$ cat src/rtl/vedic_mul_seq.sv
// Sequential Urdhva-Tiryagbhyam multiplier: one (WIDTH/2)x(WIDTH/2) multiplier reused over four cycles.
// Define VEDIC_SIGNED_EN for two's-complement operands and product (sign-magnitude around the unsigned core).
module vedic_mul_seq #(
    parameter int WIDTH = 32
) (
    input  logic                 clk,
    input  logic                 rst_n,
    input  logic                 start,
    input  logic [WIDTH-1:0]     A,
    input  logic [WIDTH-1:0]     B,
    output logic                 busy,
    output logic                 done,
    output logic [2*WIDTH-1:0]   P,
    output logic [2:0]           dbg_state_o
);
    localparam int H = WIDTH / 2;

    generate
        if ((WIDTH % 2) != 0 || WIDTH < 4) begin : g_bad_width
            $error("vedic_mul_seq: WIDTH must be even and >= 4");
        end
    endgenerate

    // Handshake: start is accepted only while busy=0; done pulses for one cycle with P updated.
    typedef enum logic [2:0] {IDLE, Q0, Q1, Q2, Q3} state_t;

    state_t             state_q, state_d;
    logic [WIDTH-1:0]   ra_q, ra_d, rb_q, rb_d;
    logic [2*WIDTH-1:0] acc_q, acc_d, p_q, p_d;
    logic               done_q, done_d;
    logic               sgn_q, sgn_d;

    logic [H-1:0]       qa, qb;
    logic [WIDTH-1:0]   qprod;
    logic [2*WIDTH-1:0] qext, qterm, sum;
    logic [WIDTH-1:0]   a_mag, b_mag;
    logic               a_sgn;

`ifdef VEDIC_SIGNED_EN
    assign a_mag = A[WIDTH-1] ? -A : A;
    assign b_mag = B[WIDTH-1] ? -B : B;
    assign a_sgn = A[WIDTH-1] ^ B[WIDTH-1];
`else
    assign a_mag = A;
    assign b_mag = B;
    assign a_sgn = 1'b0;
`endif

    // Operand halves steered into the shared quarter multiplier by state.
    always_comb begin
        qa = '0;
        qb = '0;
        case (state_q)
            Q0: begin qa = ra_q[H-1:0];     qb = rb_q[H-1:0];     end
            Q1: begin qa = ra_q[H-1:0];     qb = rb_q[WIDTH-1:H]; end
            Q2: begin qa = ra_q[WIDTH-1:H]; qb = rb_q[H-1:0];     end
            Q3: begin qa = ra_q[WIDTH-1:H]; qb = rb_q[WIDTH-1:H]; end
            default: ;
        endcase
    end

    assign qprod = WIDTH'(qa) * WIDTH'(qb);
    assign qext  = {{WIDTH{1'b0}}, qprod};

    always_comb begin
        qterm = qext;
        case (state_q)
            Q1, Q2:  qterm = qext << H;
            Q3:      qterm = qext << WIDTH;
            default: qterm = qext;
        endcase
    end

    assign sum = acc_q + qterm;

    always_comb begin
        state_d = state_q;
        ra_d    = ra_q;
        rb_d    = rb_q;
        acc_d   = acc_q;
        p_d     = p_q;
        sgn_d   = sgn_q;
        done_d  = 1'b0;
        case (state_q)
            IDLE: begin
                if (start) begin
                    ra_d    = a_mag;
                    rb_d    = b_mag;
                    sgn_d   = a_sgn;
                    acc_d   = '0;
                    state_d = Q0;
                end
            end
            Q0: begin acc_d = sum; state_d = Q1; end
            Q1: begin acc_d = sum; state_d = Q2; end
            Q2: begin acc_d = sum; state_d = Q3; end
            Q3: begin
                p_d     = sgn_q ? -sum : sum;
                done_d  = 1'b1;
                state_d = IDLE;
            end
            default: state_d = IDLE;
        endcase
    end

    always_ff @(posedge clk) begin
        if (!rst_n) begin
            state_q <= IDLE;
            ra_q    <= '0;
            rb_q    <= '0;
            acc_q   <= '0;
            p_q     <= '0;
            sgn_q   <= 1'b0;
            done_q  <= 1'b0;
        end else begin
            state_q <= state_d;
            ra_q    <= ra_d;
            rb_q    <= rb_d;
            acc_q   <= acc_d;
            p_q     <= p_d;
            sgn_q   <= sgn_d;
            done_q  <= done_d;
        end
    end

    assign busy        = (state_q != IDLE);
    assign done        = done_q;
    assign P           = p_q;
    assign dbg_state_o = state_q;
endmodule
$ cat config.mk
export PLATFORM = asap7
export DESIGN_NAME = vedic_mul_seq
export DESIGN_NICKNAME = d
export VERILOG_FILES = /design/src/rtl/vedic_mul_seq.sv
export SDC_FILE = /design/constraint.sdc
export NUM_CORES = 1
export LEC_CHECK = 0
export ABC_AREA = 1
export BUFFER_PORTS_ARGS = -buffer_cell BUFx2_ASAP7_75t_R
export CAP_MARGIN = 20
export CORE_ASPECT_RATIO = 1.25
export CORE_MARGIN = 1
export CORE_UTILIZATION = 33
export CORNER = WC
export DETAILED_ROUTE_END_ITERATION = 10
export PLACE_DENSITY = 0.61
export SYNTH_ARGS = -nofsm -noshare
export SYNTH_HDL_FRONTEND = slang
export SYNTH_SLANG_ARGS = --single-unit
$ cat constraint.sdc
# times in ps, capacitances in fF
create_clock -name clk -period 2160 [get_ports clk]
set_input_delay 216 -clock clk [delete_from_list [all_inputs] [get_ports clk]]
set_output_delay 216 -clock clk [all_outputs]
set_load 1 [all_outputs]
==> impl_metrics.env, run 1 <==
export IMPL_grtUsageTotal_pct=8.37
export IMPL_synthesis_area_um2=364
export IMPL_path_max_fanout=16
export IMPL_antenna_diode_count=0
export IMPL_min_period_ps=2059
export IMPL_cts_tree="done"
export IMPL_syn_avg_cell_area_um2=0.106
export IMPL_instances_no_fill=3786
export IMPL_clkTransAtPathRegs_ps=23
export IMPL_clockRootBuffer="BUFx8"
export IMPL_max_stage_delay_ps=129
export IMPL_place_inst=3748
export IMPL_drt_iter0_markers=472
export IMPL_crit_path_start="dbg_state_o[2]"
export IMPL_synth_comb_area_leader="simple AND/OR/NAND/NOR gates"
export IMPL_die_y_um=39.2
export IMPL_crit_buf_inv=12
export IMPL_overflow=0
export IMPL_start_util_pct=33.2
export IMPL_vias=25889
export IMPL_seq_area_frac_synth_pct=15.7
export IMPL_crit_type="flop to flop"
export IMPL_antenna_left=0
export IMPL_use_m3_pct=18.4
export IMPL_cp_start_kind="flop"
export IMPL_maxCapViolCount=0
export IMPL_rsz0062_at_grt="false"
export IMPL_die_area_um2=1240
export IMPL_outcome="complete, no violations"
export IMPL_fmax_ghz=0.486
export IMPL_ff2ff_setup_slack_ps=101
export IMPL_grt_max_degree=95
export IMPL_numPortBuffers=135
export IMPL_synth_simple_area_share_pct=28.6
export IMPL_synth_compound_area_share_pct=23.4
export IMPL_rr_worst_depth=42
export IMPL_clockBufferDepth=2
export IMPL_die_w_um=31.7
export IMPL_cpMostUsedCell="INVx1"
export IMPL_gp_congestion=0.602
export IMPL_hold_viol=0
export IMPL_synth_seq_cells=196
export IMPL_required_ps=2254
export IMPL_grtUsagem2_pct=18.9
export IMPL_ys_warn_count=1
export IMPL_tightestPinTransition_ps=312
export IMPL_hp_class="flop to flop"
export IMPL_cts_sinks=196
export IMPL_p_leak_uw=5.15
export IMPL_fillers=5560
export IMPL_fin_crit_sh_pct=95.3
export IMPL_drv_slew=0
export IMPL_slew_headroom_pct=2.50
export IMPL_setup_violations=0
export IMPL_worst_ep_arrival_time_ps=2153
export IMPL_routed_wl_mm=8.53
export IMPL_num_rows=137
export IMPL_synth_cell_types=41
export IMPL_path_delay_family="simple AND/OR/NAND/NOR gates"
export IMPL_htree_levels=4
export IMPL_post_route_util_pct=34.7
export IMPL_grt_pass1_wl_mm=13.1
export IMPL_clk_latency_ps=128
export IMPL_fin_tns_setup_ps=0
export IMPL_critPathSlowestCell="DFFHQNx2"
export IMPL_skew_ps=17.8
export IMPL_synthAdderAreaFrac_pct=11.3
export IMPL_viasPerCell=6.84
export IMPL_timing_rr_start="dbg_state_o[2]"
export IMPL_ios=136
export IMPL_r2r_end="acc_q[54]"
export IMPL_core_um2=1100
export IMPL_area_delta_synth_final_pct=4.39
export IMPL_hpwl_mm=7.21
export IMPL_end_kind="flop"
export IMPL_wl_per_cell_um=2.25
export IMPL_p_per_area_nw_per_um2=659
export IMPL_cts_buffers=17
export IMPL_yosys_area_share_xor_xnor_pct=6.97
export IMPL_firstDrtPassIters=4
export IMPL_top_usage_layer="M2"
export IMPL_grt_pass1_vias=24395
export IMPL_vdd_ir_drop_max_mv=0.591
export IMPL_layout_drive_gt1_share_pct=24.7
export IMPL_nets=3692
export IMPL_route_detailed_drc=0
export IMPL_critical_path_endpoint="acc_q[54]"
export IMPL_synthCells=3439
export IMPL_path_depth=42
export IMPL_synth_nets=3701
export IMPL_grt_use_m4_pct=1.47
flip-flops by register name, summed over array words and instances, names as in the netlist:
| signal | cells |
|---|---|
| P | 64 |
| acc_q | 64 |
| dbg_state_o | 3 |
| done | 1 |
| ra_q | 32 |
| rb_q | 32 |
synthesized netlist by cell type (all sizes together):
| master | instances | area, µm² |
|---|---|---|
| OA22 | 4 | 0.583 |
| AO21 | 149 | 13.1 |
| AND3 | 57 | 5.25 |
| AOI21 | 245 | 28.6 |
| OR4 | 1 | 0.102 |
| MAJ | 11 | 1.44 |
| AOI22 | 14 | 2.04 |
| AND2 | 246 | 21.5 |
| AO22 | 1 | 0.131 |
| NAND2 | 384 | 35.1 |
| DFFHQN | 196 | 57.2 |
| OA211 | 66 | 7.70 |
| NOR2 | 315 | 28.5 |
| AOI211 | 3 | 0.525 |
| INV | 819 | 36.1 |
| OAI21 | 163 | 19.0 |
| OA21 | 79 | 8.06 |
| NAND3 | 53 | 9.03 |
| OR2 | 7 | 0.612 |
| XOR2 | 136 | 21.8 |
| XNOR2 | 22 | 3.59 |
| BUF | 198 | 14.9 |
| NOR3 | 22 | 3.53 |
| AO32 | 40 | 4.67 |
| OR3 | 8 | 0.700 |
| FA | 195 | 39.8 |
| OAI22 | 5 | 0.729 |
report_power, final:
group	internal, µW	switching [µW]	leakage, µW	total (µW)
clock	47.5	39.3	0.147	87.0
sequential	90.7	3.34	0.512	94.5
combinational	22.8	41.8	4.49	69.0
total	161	84.4	5.15	251
stage by stage:
step	cell area (µm²)	power (µW)	hold slack, ps	setup WS, ps
global route	380	258	102	2.77
floorplan	364	159	95.1	173
finish	380	251	98.7	101
detailed placement	372	166	98.2	54.1
CTS	380	251	99.0	50.1
global placement	372	166	97.7	65.4
cell usage in the layout, fill, tap and decap left out, types with 5 or more instances in the layout:
cell      instances
BUFx16f          16
NAND3x1          49
OAI22x1           5
AO32x1           33
INVx3             5
AND2x2          246
AO21x1          145
AOI22x1          14
INVx2            13
NAND2x2          26
INVx1           801
AO32x2            7
NAND2x1         358
AND3x1           53
NOR2x2           17
NOR3x1           22
MAJx2            11
XNOR2x2          18
BUFx3             6
AOI21x1         245
BUFx2           161
OAI21x1         163
FAx1            195
OR3x1             8
NOR2x1          298
DFFHQNx1        194
XOR2x2          135
OA21x2           79
OA211x2          66
OR2x2             7
worst register-to-register path, delay by kind of cell, from the launching register on:
kind | cells | stage delay, ps
simple gates | 15 | 629
fa+ha+maj | 6 | 526
buf+inv | 12 | 383
compound gates | 8 | 284
flops | 1 | 129
xor+xnor | 1 | 77
layout make-up:
class	count	area (µm²)	share of cell area, %
Clock buffer	20	5.70	1.50
Clock inverter	12	2.32	0.610
Inverter	819	36.2	9.52
Multi-Input combinational cell	2226	256	67.4
Sequential cell	196	57.2	15.0
Tap cell	343	10.0	2.63
Timing Repair Buffer	170	12.7	3.33
timing repair:
action / in CTS / in global routing
setup endpoints to repair: 0 / 57
gates resized for setup: 0 / 9
hold buffers: 0 / 0
setup buffers: 0 / 6
worst min-delay path by stage:
stage                from  cells after the start  slack (ps)     to
finish              P[39]                      2          99  P[39]
global route        P[58]                      2         102  P[58]
CTS                 P[44]                      2          99  P[44]
detailed placement  P[44]                      2          98  P[44]
global placement    P[57]                      2          98  P[57]
floorplan           P[12]                      2          95  P[12]
metal layers:
metal / vias up / routed length [µm]
M1: 9992 / -
M2: 14633 / 3220
M3: 1158 / 4510
M4: 106 / 623
M5: 0 / 175
M6: 0 / 0
M7: - / 0
kinds of logic after synthesis:
logic type / Yosys count
xor+xnor: 158
flops: 196
simple gates: 1093
compound gates: 769
buf+inv: 1017
fa+ha+maj: 206
No activity file was read; power rests on OpenSTA's default activity.
==> run 2: changes to the inputs <==
--- a/config.mk
+++ b/config.mk
@@ -10,10 +10,10 @@
 export CAP_MARGIN = 20
 export CORE_ASPECT_RATIO = 1.25
 export CORE_MARGIN = 1
-export CORE_UTILIZATION = 33
+export CORE_UTILIZATION = 48
 export CORNER = WC
 export DETAILED_ROUTE_END_ITERATION = 10
-export PLACE_DENSITY = 0.61
+export PLACE_DENSITY = 0.78
 export SYNTH_ARGS = -nofsm -noshare
 export SYNTH_HDL_FRONTEND = slang
 export SYNTH_SLANG_ARGS = --single-unit
==> run 2 against run 1 <==
Compared with the run above:
- register-to-register slack improved by 2 ps
- worst hold slack got worse by 0.16 ps
- worst setup slack better by 1.9 ps
- largest power group unchanged
==> impl_metrics.env, run 2 (synthesis gave the netlist of run 1 again) <==
export IMPL_outcome="complete, no violations"
export IMPL_instances_no_fill=3659
export IMPL_max_stage_delay_ps=127
export IMPL_nets=3684
export IMPL_num_rows=113
export IMPL_fmax_ghz=0.486
export IMPL_overflow=0
export IMPL_setup_violations=0
export IMPL_drt_iter0_markers=608
export IMPL_core_um2=750
export IMPL_ctsHoldBuffers=0
export IMPL_die_y_um=32.8
export IMPL_layout_common_cells="INVx1 (801), NAND2x1 (359), NOR2x1 (298)"
export IMPL_hpwl_mm=6.59
export IMPL_ios=136
export IMPL_antenna_diode_count=0
export IMPL_grt_pass1_wl_mm=12.4
export IMPL_area_delta_synth_final_pct=2.87
export IMPL_routed_wl_mm=7.86
export IMPL_grt_pass1_vias=24732
export IMPL_vias=26104
export IMPL_clk_latency_ps=129
export IMPL_multi_input_area_um2=256
export IMPL_p_per_area_nw_per_um2=653
export IMPL_die_w_um=26.6
export IMPL_rsz0062_at_grt="false"
export IMPL_ff2ff_setup_slack_ps=103
export IMPL_gp_congestion=0.659
export IMPL_antenna_left=0
export IMPL_drv_slew=0
export IMPL_seq_area_um2=57.2
export IMPL_route_detailed_drc=0
export IMPL_viasPerCell=7.13
export IMPL_place_inst=3626
export IMPL_fin_crit_sh_pct=95.2
export IMPL_numPortBuffers=135
export IMPL_slew_headroom_pct=18.0
export IMPL_cp_start_kind="flop"
export IMPL_crit_type="flop to flop"
export IMPL_critPathSlowestCell="AO32x1"
export IMPL_grt_max_degree=89
export IMPL_hp_class="flop to flop"
export IMPL_cts_buffers=17
export IMPL_min_period_ps=2057
export IMPL_clockRootBuffer="BUFx8"
export IMPL_required_ps=2255
export IMPL_fillers=3826
export IMPL_wl_per_cell_um=2.15
export IMPL_maxCapViolCount=0
export IMPL_cts_tree="done"
export IMPL_final_common_cell="INVx1"
export IMPL_cpMostUsedCell="INVx1"
export IMPL_tightestPinTransition_ps=262
export IMPL_grtUsageTotal_pct=11.0
export IMPL_die_area_um2=874
export IMPL_htree_levels=4
export IMPL_crit_buf_inv=13
export IMPL_end_kind="flop"
export IMPL_path_delay_family="simple AND/OR/NAND/NOR gates"
export IMPL_clkTransAtPathRegs_ps=22
export IMPL_fin_tns_setup_ps=0
export IMPL_p_leak_uw=5.13
export IMPL_path_max_fanout=14
export IMPL_skew_ps=16.7
export IMPL_vdd_ir_drop_max_mv=0.556
export IMPL_hold_viol=0
export IMPL_firstDrtPassIters=5
export IMPL_layout_drive_gt1_share_pct=24.3
export IMPL_worst_ep_arrival_time_ps=2153
export IMPL_clockBufferDepth=2
export IMPL_start_util_pct=48.6
export IMPL_cts_sinks=196
[run 2: where the power goes]
part	total (µW)	switching, µW	internal [µW]	leakage [µW]
Clock	81.7	36.1	45.5	0.137
Sequential	94.6	3.36	90.7	0.512
Combinational	68.3	41.2	22.6	4.48
[run 2: timing repair]
item / in CTS / in global routing
endpoints found under the setup margin: 0 / 17
resized for setup: 0 / 2
hold endpoints to repair: 0 / 0
setup buffers: 0 / 3
[run 2: layout make-up]
type	instances	share of cell area, %
Multi-Input combinational cell	2226	68.3
Sequential cell	196	15.3
Inverter	819	9.66
Timing Repair Buffer	162	3.24
Tap cell	226	1.76
Clock buffer	20	1.50
Clock inverter	10	0.253
[run 2: path summary, 6_finish.rpt]
path	to	from	cells past startpoint
min	P[57]	P[57]	2
max reg2reg	P[53]	dbg_state_o[2]	42
max	P[53]	dbg_state_o[2]	42
min reg2reg	P[57]	P[57]	2
[run 2: through the flow]
step	worst slack, ps	util (%)	cell area [µm²]	hold WS (ps)	total power (µW)
4_1_cts	73.4	50.0	375	98.8	245
6_report	103	50.0	375	98.6	245
2_1_floorplan	173	-	364	95.1	159
3_3_place_gp	106	49.1	368	98.0	165
5_1_grt	4.99	50.0	375	102	251
3_5_place_dp	82.3	49.1	368	97.9	165
[run 2: layer usage]
metal  routed length (µm)  part of all wire [%]  global-route usage (%)  up-vias
M7                      0                     0                       0        -
M6                      0                     0                       0        2
M5                    214                   2.7                    2.40        4
M4                    842                    11                    2.34      160
M3                   4180                    53                    24.6     1608
M2                   2620                    33                    23.8    14353
M1                      -                     -                       -     9977
[run 2: worst reg2reg max path, delay by kind of cell, from the launching register on]
family | cells | stage delay, ps
compound gates | 6 | 286
fa+ha+maj | 6 | 431
flops | 1 | 116
xor+xnor | 2 | 150
simple gates | 15 | 574
buf+inv | 13 | 473
==> run 3: changes to the inputs <==
--- a/config.mk
+++ b/config.mk
@@ -5,7 +5,6 @@
 export SDC_FILE = /design/constraint.sdc
 export NUM_CORES = 1
 export LEC_CHECK = 0
-export ABC_AREA = 1
 export BUFFER_PORTS_ARGS = -buffer_cell BUFx2_ASAP7_75t_R
 export CAP_MARGIN = 20
 export CORE_ASPECT_RATIO = 1.25
@@ -13,7 +12,7 @@
 export CORE_UTILIZATION = 48
 export CORNER = WC
 export DETAILED_ROUTE_END_ITERATION = 10
-export PLACE_DENSITY = 0.78
+export PLACE_DENSITY = 0.8
 export SYNTH_ARGS = -nofsm -noshare
 export SYNTH_HDL_FRONTEND = slang
 export SYNTH_SLANG_ARGS = --single-unit
==> constraint.sdc (replaced) <==
# times in ps, capacitances in fF
create_clock -name clk -period 1880 [get_ports clk]
set_input_delay 188 -clock clk [delete_from_list [all_inputs] [get_ports clk]]
set_output_delay 188 -clock clk [all_outputs]
set_load 1 [all_outputs]
==> run 3 against run 2 <==
Compared with the run above:
- critical path type unchanged
- worst setup slack got worse by 91 ps
- maximum frequency rose by 10%
- count of clock-buffer cells in the layout rose by 5
- power rose by 36%
==> impl_metrics.env, run 3 <==
export IMPL_fillers=3510
export IMPL_hp_class="flop to flop"
export IMPL_p_leak_uw=5.68
export IMPL_power_total_uw=333
export IMPL_route_detailed_drc=0
export IMPL_place_inst=3368
export IMPL_p_per_area_nw_per_um2=840
export IMPL_critPathSlowestCell="FAx1"
export IMPL_required_ps=1966
export IMPL_cp_start_kind="flop"
export IMPL_cts_buffers=17
export IMPL_nets=3571
export IMPL_synth_seq_cells=196
export IMPL_crit_type="flop to flop"
export IMPL_highest_layer="M5"
export IMPL_grt_max_degree=77
export IMPL_htree_levels=4
export IMPL_wl_per_cell_um=2.44
export IMPL_post_synth_top_area_cell="DFFHQNx1"
export IMPL_synth_area_leaders="DFFHQNx1 (16%), FAx1 (11%), XNOR2x2 (7.2%), NOR2x1 (6.3%), INVx1 (5.2%)"
export IMPL_crit_buf_inv=7
export IMPL_min_period_ps=1868
export IMPL_maxCapViolCount=0
export IMPL_fin_crit_sh_pct=99.4
export IMPL_slew_headroom_pct=16.4
export IMPL_cts_tree="done"
export IMPL_grt_pass1_wl_mm=13.2
export IMPL_end_kind="flop"
export IMPL_drt_iter0_markers=746
export IMPL_clockBufferDepth=2
export IMPL_wl_m4_um=988
export IMPL_syn_avg_cell_area_um2=0.117
export IMPL_wl_m2_mm=2.71
export IMPL_seq_area_um2=57.2
export IMPL_grtUsageTotal_pct=11.7
export IMPL_drv_slew=0
export IMPL_firstDrtPassIters=4
export IMPL_synth_main_ff_cell="DFFHQNx1"
export IMPL_worst_ep_arrival_time_ps=1955
export IMPL_ys_warn_count=1
export IMPL_synthesis_area_um2=365
export IMPL_vias=28075
export IMPL_antenna_left=0
export IMPL_layout_drive_gt1_share_pct=42.1
export IMPL_gp_congestion=0.645
export IMPL_antenna_diode_count=0
export IMPL_synth_cell_types=47
export IMPL_max_stage_delay_ps=105
export IMPL_overflow=0
export IMPL_rsz0062_at_grt="true"
export IMPL_synth_top_cells_by_count="INVx1 (435), NOR2x1 (262), BUFx2 (260)"
export IMPL_hpwl_mm=6.95
export IMPL_setup_violations=0
export IMPL_seq_area_frac_synth_pct=15.7
export IMPL_multi_input_area_um2=269
export IMPL_skew_ps=36.4
export IMPL_fin_tns_setup_ps=0
export IMPL_layout_common_cells="INVx1 (434), BUFx2 (333), NOR2x1 (253)"
export IMPL_path_delay_family="compound AO/OA/AOI/OAI gates"
export IMPL_ctsHoldBuffers=0
export IMPL_start_util_pct=48.6
export IMPL_synth_top_area_share_pct=15.7
export IMPL_numPortBuffers=135
export IMPL_async_flop_share_pct=0
export IMPL_final_common_cell="INVx1"
export IMPL_hold_viol=0
export IMPL_dr_wl_m3_mm=4.65
export IMPL_clk_latency_ps=142
export IMPL_clkTransAtPathRegs_ps=23
export IMPL_grt_pass1_vias=25256
export IMPL_vdd_ir_drop_max_mv=0.649
export IMPL_die_w_um=26.6
export IMPL_instances_no_fill=3548
export IMPL_die_area_um2=874
export IMPL_cts_sinks=196
export IMPL_die_y_um=32.8
export IMPL_viasPerCell=7.91
export IMPL_path_max_fanout=10
export IMPL_fmax_ghz=0.535
export IMPL_synthCells=3128
export IMPL_ios=136
export IMPL_synth_nets=3390
export IMPL_clockRootBuffer="BUFx8"
export IMPL_routed_wl_mm=8.66
export IMPL_yosysMostFrequentCell="INVx1"
export IMPL_tightestPinTransition_ps=267
export IMPL_area_delta_synth_final_pct=8.77
export IMPL_outcome="complete, no violations"
export IMPL_num_rows=113
export IMPL_core_um2=750
-- run 3: final timing paths --
check	startpoint	end	slack, ps	cells after the start
worst max-delay path	dbg_state_o[1]	acc_q[52]	12	33
worst min register to register	P[52]	P[52]	80	1
worst max register to register	dbg_state_o[1]	acc_q[52]	12	33
worst min-delay path	P[52]	P[52]	80	1
-- run 3: power by group --
group	internal (µW)	switching, µW	total [µW]
logic	46.2	63.2	114
clock network	65.2	43.6	109
registers	105	3.96	110
total	216	111	333
-- run 3: timing repair --
item,in CTS,in global routing
resized for setup,9,60
endpoints found under the setup margin,60,65
setup buffers,45,102
pin swaps,38,132
gates cloned,0,1
-- run 3: metrics by stage --
| stage | util (%) | setup slack (ps) | hold WS (ps) | area [µm²] |
|---|---|---|---|---|
| after floorplan | - | -81.8 | 74.6 | 367 |
| after global placement | 49.9 | -71.1 | 77.3 | 374 |
| after detailed placement | 49.9 | -103 | 77.3 | 374 |
| after CTS | 51.6 | -3.55 | 78.5 | 387 |
| after global routing | 52.9 | -44.4 | 82.1 | 396 |
| final | 52.9 | 11.7 | 80.4 | 396 |
-- run 3: area by class of cell --
| cell class | instances | area share, % |
|---|---|---|
| Inverter | 437 | 4.84 |
| Sequential cell | 196 | 14.4 |
| Tap cell | 226 | 1.66 |
| Timing Repair Buffer | 444 | 9.08 |
| Clock buffer | 25 | 1.76 |
| Clock inverter | 7 | 0.416 |
| Multi-Input combinational cell | 2213 | 67.8 |
-- run 3: cells by family after synthesis --
| kind of cell | Yosys count | share of synthesized area, % |
|---|---|---|
| AOI/OAI and AO/OA | 675 | 23.5 |
| adders and majority gates | 251 | 12.9 |
| xor gates and xnor gates | 233 | 10.3 |
| and+or+nand+nor | 1053 | 26.5 |
| buffers and inverters | 720 | 11.1 |
| DFF | 196 | 15.7 |
-- run 3: layer usage --
metal,vias up,GRT usage [%]
M1,10312,-
M6,0,0
M7,-,0
M2,15561,24.8
M4,234,2.70
M3,1968,26.1
M5,0,2.98
